==> src/rtl/hazard_pkg.sv <==
// Shared types for the hazard controller: forward selects and MCU states.
// Imported by hazard_fwd_sel and hazard_ctrl_mc.
package hazard_pkg;

    typedef enum logic [1:0] {
        FWD_RF = 2'b00,
        FWD_W  = 2'b01,
        FWD_M  = 2'b10
    } fwd_sel_e;

    typedef enum logic {
        MCU_IDLE = 1'b0,
        MCU_BUSY = 1'b1
    } mcu_state_e;

endpackage

==> src/rtl/hazard_fwd_sel.sv <==
// Forward-select for one E-stage operand: M beats W, x0 never forwards.
// Ports: rs (E source), rd_m/reg_write_m, rd_w/reg_write_w, sel (fwd_sel_e).
module hazard_fwd_sel
    import hazard_pkg::*;
#(
    parameter int AW     = 5,
    parameter int FWD_EN = 1
) (
    input  logic [AW-1:0] rs,
    input  logic [AW-1:0] rd_m,
    input  logic          reg_write_m,
    input  logic [AW-1:0] rd_w,
    input  logic          reg_write_w,
    output fwd_sel_e      sel
);

    logic hit_m;
    logic hit_w;

    assign hit_m = reg_write_m && (rs != '0) && (rd_m == rs);
    assign hit_w = reg_write_w && (rs != '0) && (rd_w == rs);

    always_comb begin
        sel = FWD_RF;
        if (FWD_EN != 0) begin
            if (hit_m)      sel = FWD_M;
            else if (hit_w) sel = FWD_W;
        end
    end

endmodule

==> src/rtl/hazard_ctrl_mc.sv <==
// Hazard controller: forwarding, stall/flush priority, MCU start/done FSM,
// saturating perf counters. Inputs: D/E/M/W register ids and write/load
// flags, PCSrcE_i, MemReady_i, McuE_i/McuDone_i, PerfClr_i. Outputs: stage
// stalls/flushes, ForwardAE/BE_o, McuStart_o/McuBusy_o, perf counters.
module hazard_ctrl_mc
    import hazard_pkg::*;
#(
    parameter int NREG   = 32,
    parameter int FWD_EN = 1,
    parameter int PERF_W = 16,
    localparam int AW    = $clog2(NREG)
) (
    input  logic              clk_i,
    input  logic              rst_ni,
    input  logic [AW-1:0]     Rs1D_i,
    input  logic [AW-1:0]     Rs2D_i,
    input  logic [AW-1:0]     Rs1E_i,
    input  logic [AW-1:0]     Rs2E_i,
    input  logic [AW-1:0]     RdE_i,
    input  logic              RegWriteE_i,
    input  logic              LoadE_i,
    input  logic              McuE_i,
    input  logic              PCSrcE_i,
    input  logic [AW-1:0]     RdM_i,
    input  logic              RegWriteM_i,
    input  logic              LoadM_i,
    input  logic              MemReady_i,
    input  logic [AW-1:0]     RdW_i,
    input  logic              RegWriteW_i,
    input  logic              McuDone_i,
    input  logic              PerfClr_i,
    output logic              StallF_o,
    output logic              StallD_o,
    output logic              StallE_o,
    output logic              StallM_o,
    output logic              FlushD_o,
    output logic              FlushE_o,
    output logic              FlushM_o,
    output logic              FlushW_o,
    output logic [1:0]        ForwardAE_o,
    output logic [1:0]        ForwardBE_o,
    output logic              McuStart_o,
    output logic              McuBusy_o,
    output logic [PERF_W-1:0] PerfStallCnt_o,
    output logic [PERF_W-1:0] PerfFlushCnt_o
);

    mcu_state_e state;
    mcu_state_e state_nxt;
    fwd_sel_e   fwd_a;
    fwd_sel_e   fwd_b;

    logic mem_stall;
    logic mcu_stall;
    logic dep_stall;
    logic e_hit;
    logic m_hit;

    function automatic logic d_hit(
        input logic [AW-1:0] rd,
        input logic [AW-1:0] s1,
        input logic [AW-1:0] s2
    );
        return (rd != '0) && ((rd == s1) || (rd == s2));
    endfunction

    hazard_fwd_sel #(.AW(AW), .FWD_EN(FWD_EN)) u_fwd_a (
        .rs          (Rs1E_i),
        .rd_m        (RdM_i),
        .reg_write_m (RegWriteM_i),
        .rd_w        (RdW_i),
        .reg_write_w (RegWriteW_i),
        .sel         (fwd_a)
    );

    hazard_fwd_sel #(.AW(AW), .FWD_EN(FWD_EN)) u_fwd_b (
        .rs          (Rs2E_i),
        .rd_m        (RdM_i),
        .reg_write_m (RegWriteM_i),
        .rd_w        (RdW_i),
        .reg_write_w (RegWriteW_i),
        .sel         (fwd_b)
    );

    assign ForwardAE_o = fwd_a;
    assign ForwardBE_o = fwd_b;

    assign e_hit = RegWriteE_i && d_hit(RdE_i, Rs1D_i, Rs2D_i);
    assign m_hit = RegWriteM_i && d_hit(RdM_i, Rs1D_i, Rs2D_i);

    assign mem_stall = LoadM_i && !MemReady_i;
    // Done in BUSY releases E in the same cycle.
    assign mcu_stall = McuE_i
                    && !((state == MCU_BUSY) && McuDone_i);
    // Write-through regfile: W never needs a stall.
    assign dep_stall = (LoadE_i && e_hit)
                    || ((FWD_EN == 0) && (e_hit || m_hit));

    always_comb begin
        StallF_o = 1'b0;
        StallD_o = 1'b0;
        StallE_o = 1'b0;
        StallM_o = 1'b0;
        FlushD_o = 1'b0;
        FlushE_o = 1'b0;
        FlushM_o = 1'b0;
        FlushW_o = 1'b0;
        if (mem_stall) begin
            StallF_o = 1'b1;
            StallD_o = 1'b1;
            StallE_o = 1'b1;
            StallM_o = 1'b1;
            FlushW_o = 1'b1;
        end else if (mcu_stall) begin
            StallF_o = 1'b1;
            StallD_o = 1'b1;
            StallE_o = 1'b1;
            FlushM_o = 1'b1;
        end else if (PCSrcE_i) begin
            // Redirect kills the load-use wait too.
            FlushD_o = 1'b1;
            FlushE_o = 1'b1;
        end else if (dep_stall) begin
            StallF_o = 1'b1;
            StallD_o = 1'b1;
            FlushE_o = 1'b1;
        end
    end

    always_comb begin
        state_nxt  = state;
        McuStart_o = 1'b0;
        unique case (state)
            MCU_IDLE: begin
                if (McuE_i && !mem_stall) begin
                    state_nxt  = MCU_BUSY;
                    McuStart_o = 1'b1;
                end
            end
            MCU_BUSY: begin
                if (McuDone_i) state_nxt = MCU_IDLE;
            end
            default: state_nxt = MCU_IDLE;
        endcase
    end

    assign McuBusy_o = (state == MCU_BUSY);

    always_ff @(posedge clk_i or negedge rst_ni) begin
        if (!rst_ni) state <= MCU_IDLE;
        else         state <= state_nxt;
    end

    always_ff @(posedge clk_i or negedge rst_ni) begin
        if (!rst_ni) begin
            PerfStallCnt_o <= '0;
            PerfFlushCnt_o <= '0;
        end else if (PerfClr_i) begin
            PerfStallCnt_o <= '0;
            PerfFlushCnt_o <= '0;
        end else begin
            if (StallF_o && !(&PerfStallCnt_o))
                PerfStallCnt_o <= PerfStallCnt_o + 1'b1;
            if (FlushD_o && !(&PerfFlushCnt_o))
                PerfFlushCnt_o <= PerfFlushCnt_o + 1'b1;
        end
    end

endmodule

==> config.mk <==
export PLATFORM = ihp-sg13g2
export DESIGN_NAME = hazard_ctrl_mc
export DESIGN_NICKNAME = d
export VERILOG_FILES = /design/src/rtl/hazard_pkg.sv /design/src/rtl/hazard_fwd_sel.sv /design/src/rtl/hazard_ctrl_mc.sv
export SDC_FILE = /design/constraint.sdc
export NUM_CORES = 1
export LEC_CHECK = 0
export BUFFER_PORTS_ARGS = -buffer_cell sg13g2_buf_2
export CORE_ASPECT_RATIO = 1.75
export CORE_MARGIN = 35
export CORE_UTILIZATION = 35
export DETAILED_ROUTE_END_ITERATION = 6
export PLACE_DENSITY_LB_ADDON = 0.05
export RECOVER_POWER = 50
export SYNTH_ARGS = -nofsm -noshare
export SYNTH_HDL_FRONTEND = slang
export SYNTH_HIERARCHICAL = 1
export SYNTH_SLANG_ARGS = --single-unit
==> constraint.sdc <==
create_clock -name clk_i -period 1.8 [get_ports clk_i]
set_input_delay 0.27 -clock clk_i [delete_from_list [all_inputs] [get_ports clk_i]]
set_output_delay 0.27 -clock clk_i [all_outputs]
set_load 0.02 [all_outputs]
# Yosys cells after proc, flatten, opt, wreduce, memory -nomap -nowiden
# Index checks and enable logic that the tools add are counted.
word_totals:
  ff_bits: 33
  output_inout_bits: 46
op_classes:
  addsub: 2
  n_eq_ne: 6
  mux: 26
  n_bitwise: 1
  reduce_logical: 30
op_table:
  columns: ["op", "n"]
  rows:
  - ["$mux W16", 4]
  - ["$add A16 B1 Y16 const B", 2]
  - ["$reduce_and A16 Y1", 2]
  - ["$eq A5 B5 Y1", 6]
  - ["$mux W1", 19]
  - ["$logic_and A1 B1 Y1", 17]
  - ["$reduce_bool A5 Y1", 3]
  - ["$logic_not A1 Y1", 5]
  - ["$mux W2", 2]
  - ["$reduce_bool A2 Y1", 2]
  - ["$pmux W1 S2", 1]
  - ["$logic_or A1 B1 Y1", 1]
  - ["$not A1 Y1", 1]

# Logic depth before layout (Yosys ltp)
# Gate-level depths: netlist (run 1).
logic_depth:
  ltp_word: 12
  depth_mapped: 8
  ltp_nobuf: 7

# Modules after synthesis
# Netlist (run 1), hierarchy kept.
modules_own_cells:
  columns: ["module", "n_inst", "cells_each", "area_each_um2", "seq_area_each_um2"]
  rows:
  - ["hazard_ctrl_mc", 1, 224, 3541.7, 1616.6]
  - ["hazard_fwd_sel", 2, 18, 259.5, 0.0]

# Worst setup path before layout (run 1)
# Ideal clock, no wire load.
synth_path:
  kind: "register to register"
  startpoint: "reg state (netlist: McuBusy_o)"
  endpoint: "reg PerfFlushCnt_o[13]"
  setup_ns: 0.122
  t_arrival_ns: 1.320
  required_time_ns: 1.678
  path_slack_ns: 0.358
  stages_incl_launch_ff: 8
  n_path_buf: 1
  synth_period_minus_slack_ns: 1.442
  path_cell_list: "dfrbpq_1 > nand2_1 > a221oi_1 > and3_1 > buf_1 > nand4_1 > xor2_1 > nor2_1"
synth_between:
  elab_chain_cells: 7
synth_rtl:
  columns: ["element", "line_no", "rtl"]
  rows:
  - ["from (decl)", "hazard_ctrl_mc.sv:48", "mcu_state_e state;"]
  - ["from (signal assigned)", "hazard_ctrl_mc.sv:151", "else state <= state_nxt;"]
  - ["$logic_and A1 B1 Y1", "hazard_ctrl_mc.sv:94", "&& !((state == MCU_BUSY) && McuDone_i);"]
  - ["$logic_not A1 Y1", "hazard_ctrl_mc.sv:94", null]
  - ["$logic_and A1 B1 Y1", "hazard_ctrl_mc.sv:94", null]
  - ["$mux W1", "hazard_ctrl_mc.sv:114", "end else if (mcu_stall) begin"]
  - ["$mux W1", "hazard_ctrl_mc.sv:108", "if (mem_stall) begin"]
  - ["net FlushD_o", "hazard_ctrl_mc.sv:36", "output logic FlushD_o,"]
  - ["$logic_and A1 B1 Y1", "hazard_ctrl_mc.sv:164", "if (FlushD_o && !(&PerfFlushCnt_o))"]
  - ["$reduce_bool A2 Y1 (no line)", null, null]
  - ["to (signal assigned)", "hazard_ctrl_mc.sv:165", "PerfFlushCnt_o <= PerfFlushCnt_o + 1'b1;"]
  - ["to (decl)", "hazard_ctrl_mc.sv:45", "output logic [PERF_W-1:0] PerfFlushCnt_o"]
# The timed path passes the listed nets, and every way through them passes these cells.
# A chain may end at the register's enable or synchronous reset.

# Final worst setup path (run 1)
layout_path:
  startpoint: "reg PerfStallCnt_o[5]"
  endpoint: "reg PerfStallCnt_o[1]"
layout_between:
  elab_chain_cells: 4
layout_rtl:
  columns: ["element", "line_no", "rtl"]
  rows:
  - ["from (decl)", "hazard_ctrl_mc.sv:44", "output logic [PERF_W-1:0] PerfStallCnt_o,"]
  - ["from (signal assigned)", "hazard_ctrl_mc.sv:163", "PerfStallCnt_o <= PerfStallCnt_o + 1'b1;"]
  - ["$reduce_and A16 Y1", "hazard_ctrl_mc.sv:162", "if (StallF_o && !(&PerfStallCnt_o))"]
  - ["$logic_not A1 Y1", "hazard_ctrl_mc.sv:162", null]
  - ["$logic_and A1 B1 Y1", "hazard_ctrl_mc.sv:162", null]
  - ["$reduce_bool A2 Y1 (no line)", null, null]
# Every way passes these cells.

==> key figures, run 1 <==
Run status
  – Status: finished clean

Timing
  – Peak Freq: about 660 MHz
  – Slew @ Worst Pin: 360 ps
  – Min cycle time layout: ~1500 ps
  – Final period utilization: 84.7%
  – Setup Viol. Count Final: 0
  – Max-fanout violation count: 0
  – Slew HR: roughly 86%
  – TNS Setup: 0 ps
  – Final Hold Fails: 0
  – Max Clock Skew: 3.41 ps
  – PnR worst setup slack: 275 ps
  – Slew Viols, Final: 0
  – RSZ-0062 raised after global routing: false

Clock network
  – CTS tree: built
  – CTS clk-pin slew, worst paths: 40 ps
  – CTS Buffer Depth: 2
  – Clock tree sinks: 33
  – Post_cts resized: 0
  – CTS Buf Count: 9
  – # H-tree levels: 3
  – Clock Latency Late Sink: 220 ps
  – CTS root buffer: buf_4

Floorplan
  – Starting Density: 36.8%
  – Core Region: 0.0110 mm^2
  – Die height: 212 um
  – Die area: 0.0322 mm^2
  – Die width: between 150 and 200 um
  – N_taps: 0
  – Row cnt: 36
  – # IOs: 93

Synthesis
  – Largest cells by area after synthesis: dfrbpq_1 (40%), xnor2_1 (9.7%), xor2_1 (6.8%)
  – Seq cells post-synth: 33
  – Seq/Total Area, Yosys: 39.8%
  – Distinct cells, synth: 30
  – Post-synthesis cell count: 260
  – Most area-hungry cell type in the Yosys netlist: dfrbpq_1
  – Post-Syn Area: ~0.0041 mm^2
  – Synthesized Nets: 307
  – Ys Warns: 5
  – Avg Synthesized Cell Area: between 15 and 20 um^2
  – Area share of the largest cell type after synthesis: 39.8%

Layout
  – Final net count: 413
  – Area of the multi-input gates: around 0.0022 mm^2
  – Final antenna diode count: 0
  – Number of fill cells in the layout: 711
  – FF+latch area: 0.00162 mm^2
  – Area growth, synth to finish: 24.4%
  – Fraction of layout cells with a size suffix above 1: approximately a quarter

Run
  – Maxcap violations: 0

Detailed routing
  – Drt pass-1 iters: 4
  – DRC viols: 0
  – Length of routed wiring on Metal2: 6110 um
  – Final WL: 10800 um
  – Metal3 routed WL: 4580 um
  – Vias per cell: 5.47
  – Detail Route Metal4 WL: 112 um
  – Wire length per cell: slightly below 30 um
  – DR vias: a little over 2000
  – ANT nets after route: 0
  – Drt initial violations: 68

Critical path
  – CP arrival: 1620 ps
  – Crit path max fanout: 8
  – Setup CP Type: flip-flop to flip-flop
  – Startpoint Class: flip-flop
  – Data required time of the critical path: 1890 ps
  – Worst setup EP type: flip-flop

Place
  – DP Worst Slack: 93.8 ps
  – Final HPWL DP: 9260 um
  – IO buf count: 92
  – Placer Congestion: ~0.54

Global routing
  – Grt ovf: 0
  – Number of global-route vias before repair: 2160
  – First-pass GRT wire length: 16000 um
  – GRT Util Overall: 4.56%
  – Largest net degree at the start of global routing: 9
  – Initial antenna violation count: 0

Power
  – Leakage power total: 388 nW
  – Pwr dens: 315 mW/mm^2
  – Worst IR Drop VDD: 2.80 mV

Worst hold path
  – Hold Crit Class: input port to flip-flop
[repair_timing]
action | CTS | global route
endpoints found under the setup margin | 0 | 5
setup buffers | 0 | 2
hold buffers | 0 | 0
[routing by layer]
metal   global-route usage, %  share of wire, %  vias to the layer above
Metal5                      0                 0                        -
Metal4                 0.0275               1.0                        0
Metal3                   7.13                42                       23
Metal2                   11.6                57                      871
Metal1                      -                 -                     1135
[area by class of cell]
cell class / count / share of cell area (%)
multi-input cells: 196 / 44.4
flip-flops and latches: 33 / 32.0
repair buffers: 107 / 18.1
clock buffers: 9 / 2.59
inverters: 19 / 2.08
clock inverters: 7 / 0.755
[flip-flops by register name, summed over array words and instances (netlist names)]
signal and flops:
PerfFlushCnt_o 16, McuBusy_o 1, PerfStallCnt_o 16
[synth_stat cells (all sizes together)]
cell type / count
nand2: 13
nand2b: 2
or4: 1
nand3: 15
a221oi: 3
inv: 19
nor2b: 9
a21oi: 11
nand4: 16
nor4: 8
a21o: 5
mux2: 6
and2: 6
and4: 7
a22oi: 1
dfrbpq: 33
nor3: 9
nor2: 30
buf: 11
xnor2: 27
o21ai: 5
xor2: 19
dlygate4sd2: 1
and3: 3
[power breakdown]
| group | switching, mW | internal, mW |
|---|---|---|
| sequential | 0.0104 | 1.01 |
| combinational | 0.112 | 0.0838 |
| clock | 0.182 | 0.195 |
| total | 0.305 | 1.28 |
[per-stage QoR]
| stage | total power [mW] | std cells | hold slack, ps | utilization, % | instance area [um^2] |
|---|---|---|---|---|---|
| final | 1.59 | 371 | 255 | 45.7 | 5050 |
| after global routing | 1.65 | 371 | 239 | 45.7 | 5050 |
| after CTS | 1.61 | 369 | 247 | 45.9 | 5060 |
| after detailed placement | 1.23 | 353 | 312 | 44.3 | 4890 |
| after global placement | 1.23 | 353 | 309 | 44.3 | 4890 |
| after floorplan | 1.12 | 260 | 350 | - | 4060 |
[cell families after synthesis]
logic type / Yosys count / share of synthesized area (%)
flops: 33 / 39.8
compound gates: 25 / 6.61
simple gates: 119 / 29.5
buf+inv: 31 / 4.96
mux: 6 / 2.68
xor+xnor: 46 / 16.4
[cells in the final DEF, fill, tap and decap left out, types with 2 or more instances in the layout]
cell type,count
inv_1,25
nor2b_1,7
nor3_1,9
a221oi_1,3
nor4_2,8
buf_2,69
a21o_1,5
buf_4,11
nor2_1,29
a21oi_1,10
xor2_1,19
nand2_1,13
o21ai_1,5
and3_1,2
mux2_1,6
dfrbpq_1,33
nand2b_1,2
nor2b_2,2
nand3_1,15
buf_1,36
nand4_1,16
and4_1,7
xnor2_1,27
and2_1,6
[worst max-delay path, stage by stage, from the launching register on]
cell and delay, ps:
dfrbpq_1 240, nand4_1 240, or4_1 300, nand3_1 70, o21ai_1 140, buf_1 180
a21o_1 150, a21oi_1 70
[worst paths after layout]
check | start | end | slack, ps | cells past startpoint
worst max-delay path | PerfStallCnt_o[5]$_DFFE_PN0P_ | PerfStallCnt_o[1]$_DFFE_PN0P_ | 270 | 7
worst min-delay path | McuDone_i | McuBusy_o$_DFF_PN0_ | 250 | 3
worst max register to register | PerfStallCnt_o[5]$_DFFE_PN0P_ | PerfStallCnt_o[1]$_DFFE_PN0P_ | 270 | 7
worst min register to register | PerfFlushCnt_o[15]$_DFFE_PN0P_ | PerfFlushCnt_o[15]$_DFFE_PN0P_ | 330 | 2
max in group asynchronous | rst_ni | PerfFlushCnt_o[2]$_DFFE_PN0P_ | 1160 | 2
min in group asynchronous | rst_ni | PerfStallCnt_o[0]$_DFFE_PN0P_ | 340 | 1
Note: power is estimated with default switching activity, not from simulation.
==> inputs of run 2 (changes only) <==
==> constraint.sdc (replaced) <==
create_clock -name clk_i -period 1.5 [get_ports clk_i]
set_input_delay 0.225 -clock clk_i [delete_from_list [all_inputs] [get_ports clk_i]]
set_output_delay 0.225 -clock clk_i [all_outputs]
set_load 0.02 [all_outputs]
==> key figures, run 2 (synthesis results as in run 1) <==
Detailed routing
  – DR vias: 2051 (was 2029)
  – Vias per cell: 5.27 (was 5.47)
  – DRC viols: 0 (unchanged)
  – Top sig layer: Metal4 (unchanged)
  – Metal3 routed WL: 4610 um (was 4580 um)
  – Wire length per cell: 28.3 um (was 29.1 um)
  – ANT nets after route: 0 (unchanged)
  – Drt initial violations: 92 (was 68)
  – Detail Route Metal4 WL: 108 um (was 112 um)
  – Length of routed wiring on Metal2: 6310 um (was 6110 um)
  – Drt pass-1 iters: 4 (unchanged)
  – Final WL: 11000 um (was 10800 um)

Timing
  – Peak Freq: 719 MHz (was 656 MHz)
  – Final period utilization: 92.7% (was 84.7%)
  – Min Hold Slack: 161 ps (was 255 ps)
  – RSZ-0062 raised after global routing: false (unchanged)
  – Slew @ Worst Pin: 235 ps (was 360 ps)
  – TNS Setup: 0 ps (unchanged)
  – Setup Viol. Count Final: 0 (unchanged)
  – Max-fanout violation count: 0 (unchanged)
  – Max Clock Skew: 3.03 ps (was 3.41 ps)
  – Slew HR: 90.6% (was 85.6%)
  – Slew Viols, Final: 0 (unchanged)
  – Final Hold Fails: 0 (unchanged)
  – Min cycle time layout: 1390 ps (was 1530 ps)

Layout
  – Final net count: 431 (was 413)
  – Fin util: 47.0% (was 45.7%)
  – Commonest non-fill, non-tap cell in the layout: buf_2 (unchanged)
  – Final antenna diode count: 0 (unchanged)
  – Fraction of layout cells with a size suffix above 1: 24.4% (was 25.3%)
  – Fin area: 0.00519 mm^2 (was 0.00505 mm^2)
  – Area growth, synth to finish: 27.7% (was 24.4%)
  – Most frequent cells in the layout: buf_2 (71), buf_1 (53), dfrbpq_1 (33) (was buf_2 (69), buf_1 (36), dfrbpq_1 (33))
  – Non-Filler Instances: 389 (was 371)

Worst hold path
  – Worst hold stages: 2 (was 3)
  – Hold Crit Class: input port to flip-flop (unchanged)
  – Hold path start: PerfClr_i (was McuDone_i)
  – Hold worst-path end: PerfStallCnt_o[4]$_DFFE_PN0P_ (was McuBusy_o$_DFF_PN0_)

Floorplan
  – Row cnt: 36 (unchanged)
  – # IOs: 93 (unchanged)
  – Core Region: 0.0110 mm^2 (unchanged)
  – Die width: 151 um (unchanged)
  – Die area: 0.0322 mm^2 (unchanged)
  – Starting Density: 36.8% (unchanged)
  – N_taps: 0 (unchanged)
  – Die height: 212 um (unchanged)

Global routing
  – GRT Util Overall: 4.69% (was 4.56%)
  – Grt ovf: 0 (unchanged)
  – Initial antenna violation count: 0 (unchanged)
  – Largest net degree at the start of global routing: 9 (unchanged)
  – Number of global-route vias before repair: 2131 (was 2160)
  – First-pass GRT wire length: 16300 um (was 16000 um)

Clock network
  – CTS Buffer Depth: 2 (unchanged)
  – CTS tree: built (unchanged)
  – # H-tree levels: 3 (unchanged)
  – CTS Buf Count: 9 (unchanged)
  – Clock Latency Late Sink: 220 ps (about the same)
  – Post_cts resized: 0 (unchanged)
  – CTS clk-pin slew, worst paths: 40 ps (about the same)
  – Clock tree sinks: 33 (unchanged)
  – CTS root buffer: buf_4 (unchanged)

Critical path
  – Worst reg2reg path depth: 8 (was 7)
  – Reg-to-reg startpoint: PerfStallCnt_o[1]$_DFFE_PN0P_ (was PerfStallCnt_o[5]$_DFFE_PN0P_)
  – Crit path max fanout: 4 (was 8)
  – CP arrival: 1500 ps (was 1620 ps)
  – R2R setup slack: 110 ps (was 270 ps)
  – Capture point of the worst reg-to-reg path: PerfStallCnt_o[5]$_DFFE_PN0P_ (was PerfStallCnt_o[1]$_DFFE_PN0P_)
  – Data required time of the critical path: 1610 ps (was 1890 ps)
  – Setup CP Type: flip-flop to flip-flop (unchanged)
  – Startpoint Class: flip-flop (unchanged)
  – Worst setup EP type: flip-flop (unchanged)

Place
  – IO buf count: 92 (unchanged)
  – Placer Congestion: 0.539 (was 0.540)
  – Area after DPL: 0.00503 mm^2 (was 0.00489 mm^2)
  – DP Cell Count: 369 (was 353)
  – Final HPWL DP: 9520 um (was 9260 um)

Run status
  – Status: finished clean (unchanged)

Run
  – Maxcap violations: 0 (unchanged)

Power
  – Worst IR Drop VDD: 8.28 mV (was 2.80 mV)
  – Pwr dens: 370 mW/mm^2 (was 315 mW/mm^2)
  – Leakage power total: 379 nW (was 388 nW)
## run 2: cell types whose count changed in the layout (fill, tap and decap cells not counted)
| cell | delta |
|---|---|
| buf_1 | +17 |
| buf_4 | -2 |
| buf_8 | +1 |
| buf_2 | +2 |
## run 2: power by group
| group | switching (mW) | internal (mW) |
|---|---|---|
| Clock | 0.221 | 0.233 |
| Sequential | 0.00800 | 1.21 |
| Combinational | 0.141 | 0.108 |
## run 2: cell type report
type,count,area (um^2)
clock inverters,7,38.1
clock buffers,9,131
multi-input cells,196,2240
inverters,19,105
repair buffers,125,1050
flip-flops and latches,33,1620
fillers,721,5850
## run 2: how the worst max path moves through the flow
stage | end | start | slack [ps] | cells past startpoint
after detailed placement | PerfStallCnt_o[14]$_DFFE_PN0P_ | RdE_i[3] | 30 | 9
final | PerfStallCnt_o[5]$_DFFE_PN0P_ | PerfStallCnt_o[1]$_DFFE_PN0P_ | 110 | 8
after CTS | PerfStallCnt_o[11]$_DFFE_PN0P_ | PerfStallCnt_o[1]$_DFFE_PN0P_ | 70 | 7
after global placement | PerfStallCnt_o[14]$_DFFE_PN0P_ | RdE_i[3] | 60 | 9
after floorplan | PerfFlushCnt_o[13]$_DFFE_PN0P_ | McuBusy_o$_DFF_PN0_ | 60 | 7
after global routing | PerfStallCnt_o[4]$_DFFE_PN0P_ | PerfStallCnt_o[1]$_DFFE_PN0P_ | 9 | 8
## run 2: metrics by stage
stage	power, mW	setup WS (ps)
after floorplan	1.35	58.1
after global placement	1.48	62.1
after detailed placement	1.49	31.6
after CTS	1.95	72.5
after global routing	2.01	8.94
final	1.92	109
## run 2: layer usage
layer / up-vias / global-route usage [%]
Metal1: 1179 / -
Metal2: 851 / 12.4
Metal3: 21 / 7.00
Metal4: 0 / 0
Metal5: - / 0
## run 2: worst max-delay path, cell delays in order, from the launching register on
cell,delay (ps)
dfrbpq_1,210
nand4_1,120
buf_1,140
or4_1,270
nand3_1,70
o21ai_1,130
buf_1,120
nand3_1,60
mux2_1,150
## run 2: timing repair
item                                    in CTS  in global routing
setup buffers                                0                  4
hold buffers                                 0                  0
endpoints found under the setup margin       0                  2
==> inputs of run 3 (changes only) <==
--- a/config.mk
+++ b/config.mk
@@ -11,7 +11,6 @@
 export CORE_UTILIZATION = 35
 export DETAILED_ROUTE_END_ITERATION = 6
 export PLACE_DENSITY_LB_ADDON = 0.05
-export RECOVER_POWER = 50
 export SYNTH_ARGS = -nofsm -noshare
 export SYNTH_HDL_FRONTEND = slang
 export SYNTH_HIERARCHICAL = 1
==> key figures, run 3 (synthesis results as in run 1) <==
Global routing
  – Largest net degree at the start of global routing: 9 (unchanged)
  – GRT Util Overall: 4.69% (unchanged)
  – Number of global-route vias before repair: 2131 (unchanged)
  – Grt ovf: 0 (unchanged)
  – First-pass GRT wire length: 16300 um (unchanged)
  – Initial antenna violation count: 0 (unchanged)

Detailed routing
  – DRC viols: 0 (unchanged)
  – Metal3 routed WL: 4600 um (was 4610 um)
  – Wire length per cell: 28.4 um (was 28.3 um)
  – Vias per cell: 5.28 (was 5.27)
  – Drt initial violations: 101 (was 92)
  – ANT nets after route: 0 (unchanged)
  – Detail Route Metal4 WL: 190 um (was 108 um)
  – Final WL: 11100 um (was 11000 um)
  – Drt pass-1 iters: 4 (unchanged)
  – DR vias: 2055 (was 2051)
  – Length of routed wiring on Metal2: 6270 um (was 6310 um)

Timing
  – Final Hold Fails: 0 (unchanged)
  – Slew HR: 90.7% (was 90.6%)
  – Slew @ Worst Pin: 233 ps (was 235 ps)
  – Final period utilization: 92.8% (was 92.7%)
  – Slew Viols, Final: 0 (unchanged)
  – Setup Viol. Count Final: 0 (unchanged)
  – Min Hold Slack: 161 ps (about the same)
  – Max-fanout violation count: 0 (unchanged)
  – Max Clock Skew: 3.15 ps (was 3.03 ps)
  – Min cycle time layout: 1390 ps (about the same)
  – PnR worst setup slack: 107 ps (was 109 ps)
  – Peak Freq: 718 MHz (was 719 MHz)
  – RSZ-0062 raised after global routing: false (unchanged)
  – TNS Setup: 0 ps (unchanged)

Layout
  – Commonest non-fill, non-tap cell in the layout: buf_2 (unchanged)
  – Most frequent cells in the layout: buf_2 (94), dfrbpq_1 (33), buf_1 (30) (was buf_2 (71), buf_1 (53), dfrbpq_1 (33))
  – Final antenna diode count: 0 (unchanged)
  – Fraction of layout cells with a size suffix above 1: 30.3% (was 24.4%)
  – Area growth, synth to finish: 28.7% (was 27.7%)
  – Fin area: 0.00523 mm^2 (was 0.00519 mm^2)
  – Non-Filler Instances: 389 (unchanged)
  – Fin util: 47.4% (was 47.0%)
  – Number of fill cells in the layout: 715 (was 721)
  – Final net count: 431 (unchanged)

Worst hold path
  – Hold path start: PerfClr_i (unchanged)
  – Hold Crit Class: input port to flip-flop (unchanged)

Run status
  – Status: finished clean (unchanged)

Floorplan
  – Row cnt: 36 (unchanged)
  – # IOs: 93 (unchanged)
  – Die area: 0.0322 mm^2 (unchanged)
  – Die width: 151 um (unchanged)
  – N_taps: 0 (unchanged)
  – Core Region: 0.0110 mm^2 (unchanged)
  – Die height: 212 um (unchanged)
  – Starting Density: 36.8% (unchanged)

Critical path
  – Worst setup EP type: flip-flop (unchanged)
  – R2R setup slack: 110 ps (about the same)
  – Data required time of the critical path: 1610 ps (about the same)
  – Setup CP Type: flip-flop to flip-flop (unchanged)
  – Startpoint Class: flip-flop (unchanged)
  – Crit path max fanout: 4 (unchanged)
  – CP startpoint: PerfStallCnt_o[1]$_DFFE_PN0P_ (unchanged)
  – CP arrival: 1500 ps (about the same)
  – Reg-to-reg startpoint: PerfStallCnt_o[1]$_DFFE_PN0P_ (unchanged)

Place
  – DP Cell Count: 369 (unchanged)
  – Area after DPL: 0.00503 mm^2 (unchanged)
  – Final HPWL DP: 9520 um (unchanged)
  – Placer Congestion: 0.539 (unchanged)
  – DP Worst Slack: 31.6 ps (unchanged)
  – IO buf count: 92 (unchanged)

Power
  – Worst IR Drop VDD: 8.29 mV (was 8.28 mV)
  – Leakage power total: 379 nW (about the same)
  – Post-route total power: 1.92 mW (about the same)
  – Pwr dens: 368 mW/mm^2 (was 370 mW/mm^2)

Clock network
  – Clock Latency Late Sink: 220 ps (about the same)
  – # H-tree levels: 3 (unchanged)
  – CTS clk-pin slew, worst paths: 40 ps (about the same)
  – Clock tree sinks: 33 (unchanged)
  – CTS Buffer Depth: 2 (unchanged)
  – CTS tree: built (unchanged)
  – CTS root buffer: buf_4 (unchanged)
  – CTS Buf Count: 9 (unchanged)

Run
  – Maxcap violations: 0 (unchanged)
[run 3: final timing paths]
check | cells past startpoint | endpoint
min in group asynchronous | 1 | PerfFlushCnt_o[13]$_DFFE_PN0P_
max in group asynchronous | 3 | PerfFlushCnt_o[2]$_DFFE_PN0P_
min reg2reg | 2 | PerfFlushCnt_o[15]$_DFFE_PN0P_
min | 2 | PerfStallCnt_o[4]$_DFFE_PN0P_
max | 8 | PerfStallCnt_o[5]$_DFFE_PN0P_
max reg2reg | 8 | PerfStallCnt_o[5]$_DFFE_PN0P_
[run 3: layout make-up]
type	instances	area [um^2]	area share, %
clock buffer	9	131	2.50
clock inverter	7	38.1	0.729
inverter	19	105	2.01
multi-input combinational	196	2240	42.9
sequential	33	1620	30.9
timing repair buffer	125	1090	20.9
[run 3: worst max-delay path: stages (launching register included)]
cell and delay, ps:
dfrbpq_1 210, nand4_1 120, buf_1 140, or4_1 270
nand3_1 70, o21ai_1 130, buf_1 120, nand3_1 60
mux2_1 150
[run 3: routing by layer]
layer | share of wire (%) | up-vias | GRT usage [%]
Metal1 | - | 1178 | -
Metal2 | 57 | 853 | 12.4
Metal3 | 42 | 24 | 7.00
Metal4 | 1.7 | 0 | 0
Metal5 | 0 | - | 0
[run 3: power by group]
part | internal (mW) | switching, mW | total [mW]
sequential | 1.21 | 0.00815 | 1.21
clock | 0.233 | 0.221 | 0.455
combinational | 0.111 | 0.141 | 0.252
[run 3: repair_timing]
| action | in CTS | in global routing |
|---|---|---|
| gates resized for setup | 0 | 0 |
| endpoints found under the setup margin | 0 | 2 |
| hold buffers | 0 | 0 |
| endpoints found under the hold margin | 0 | 0 |
| setup buffers | 0 | 4 |
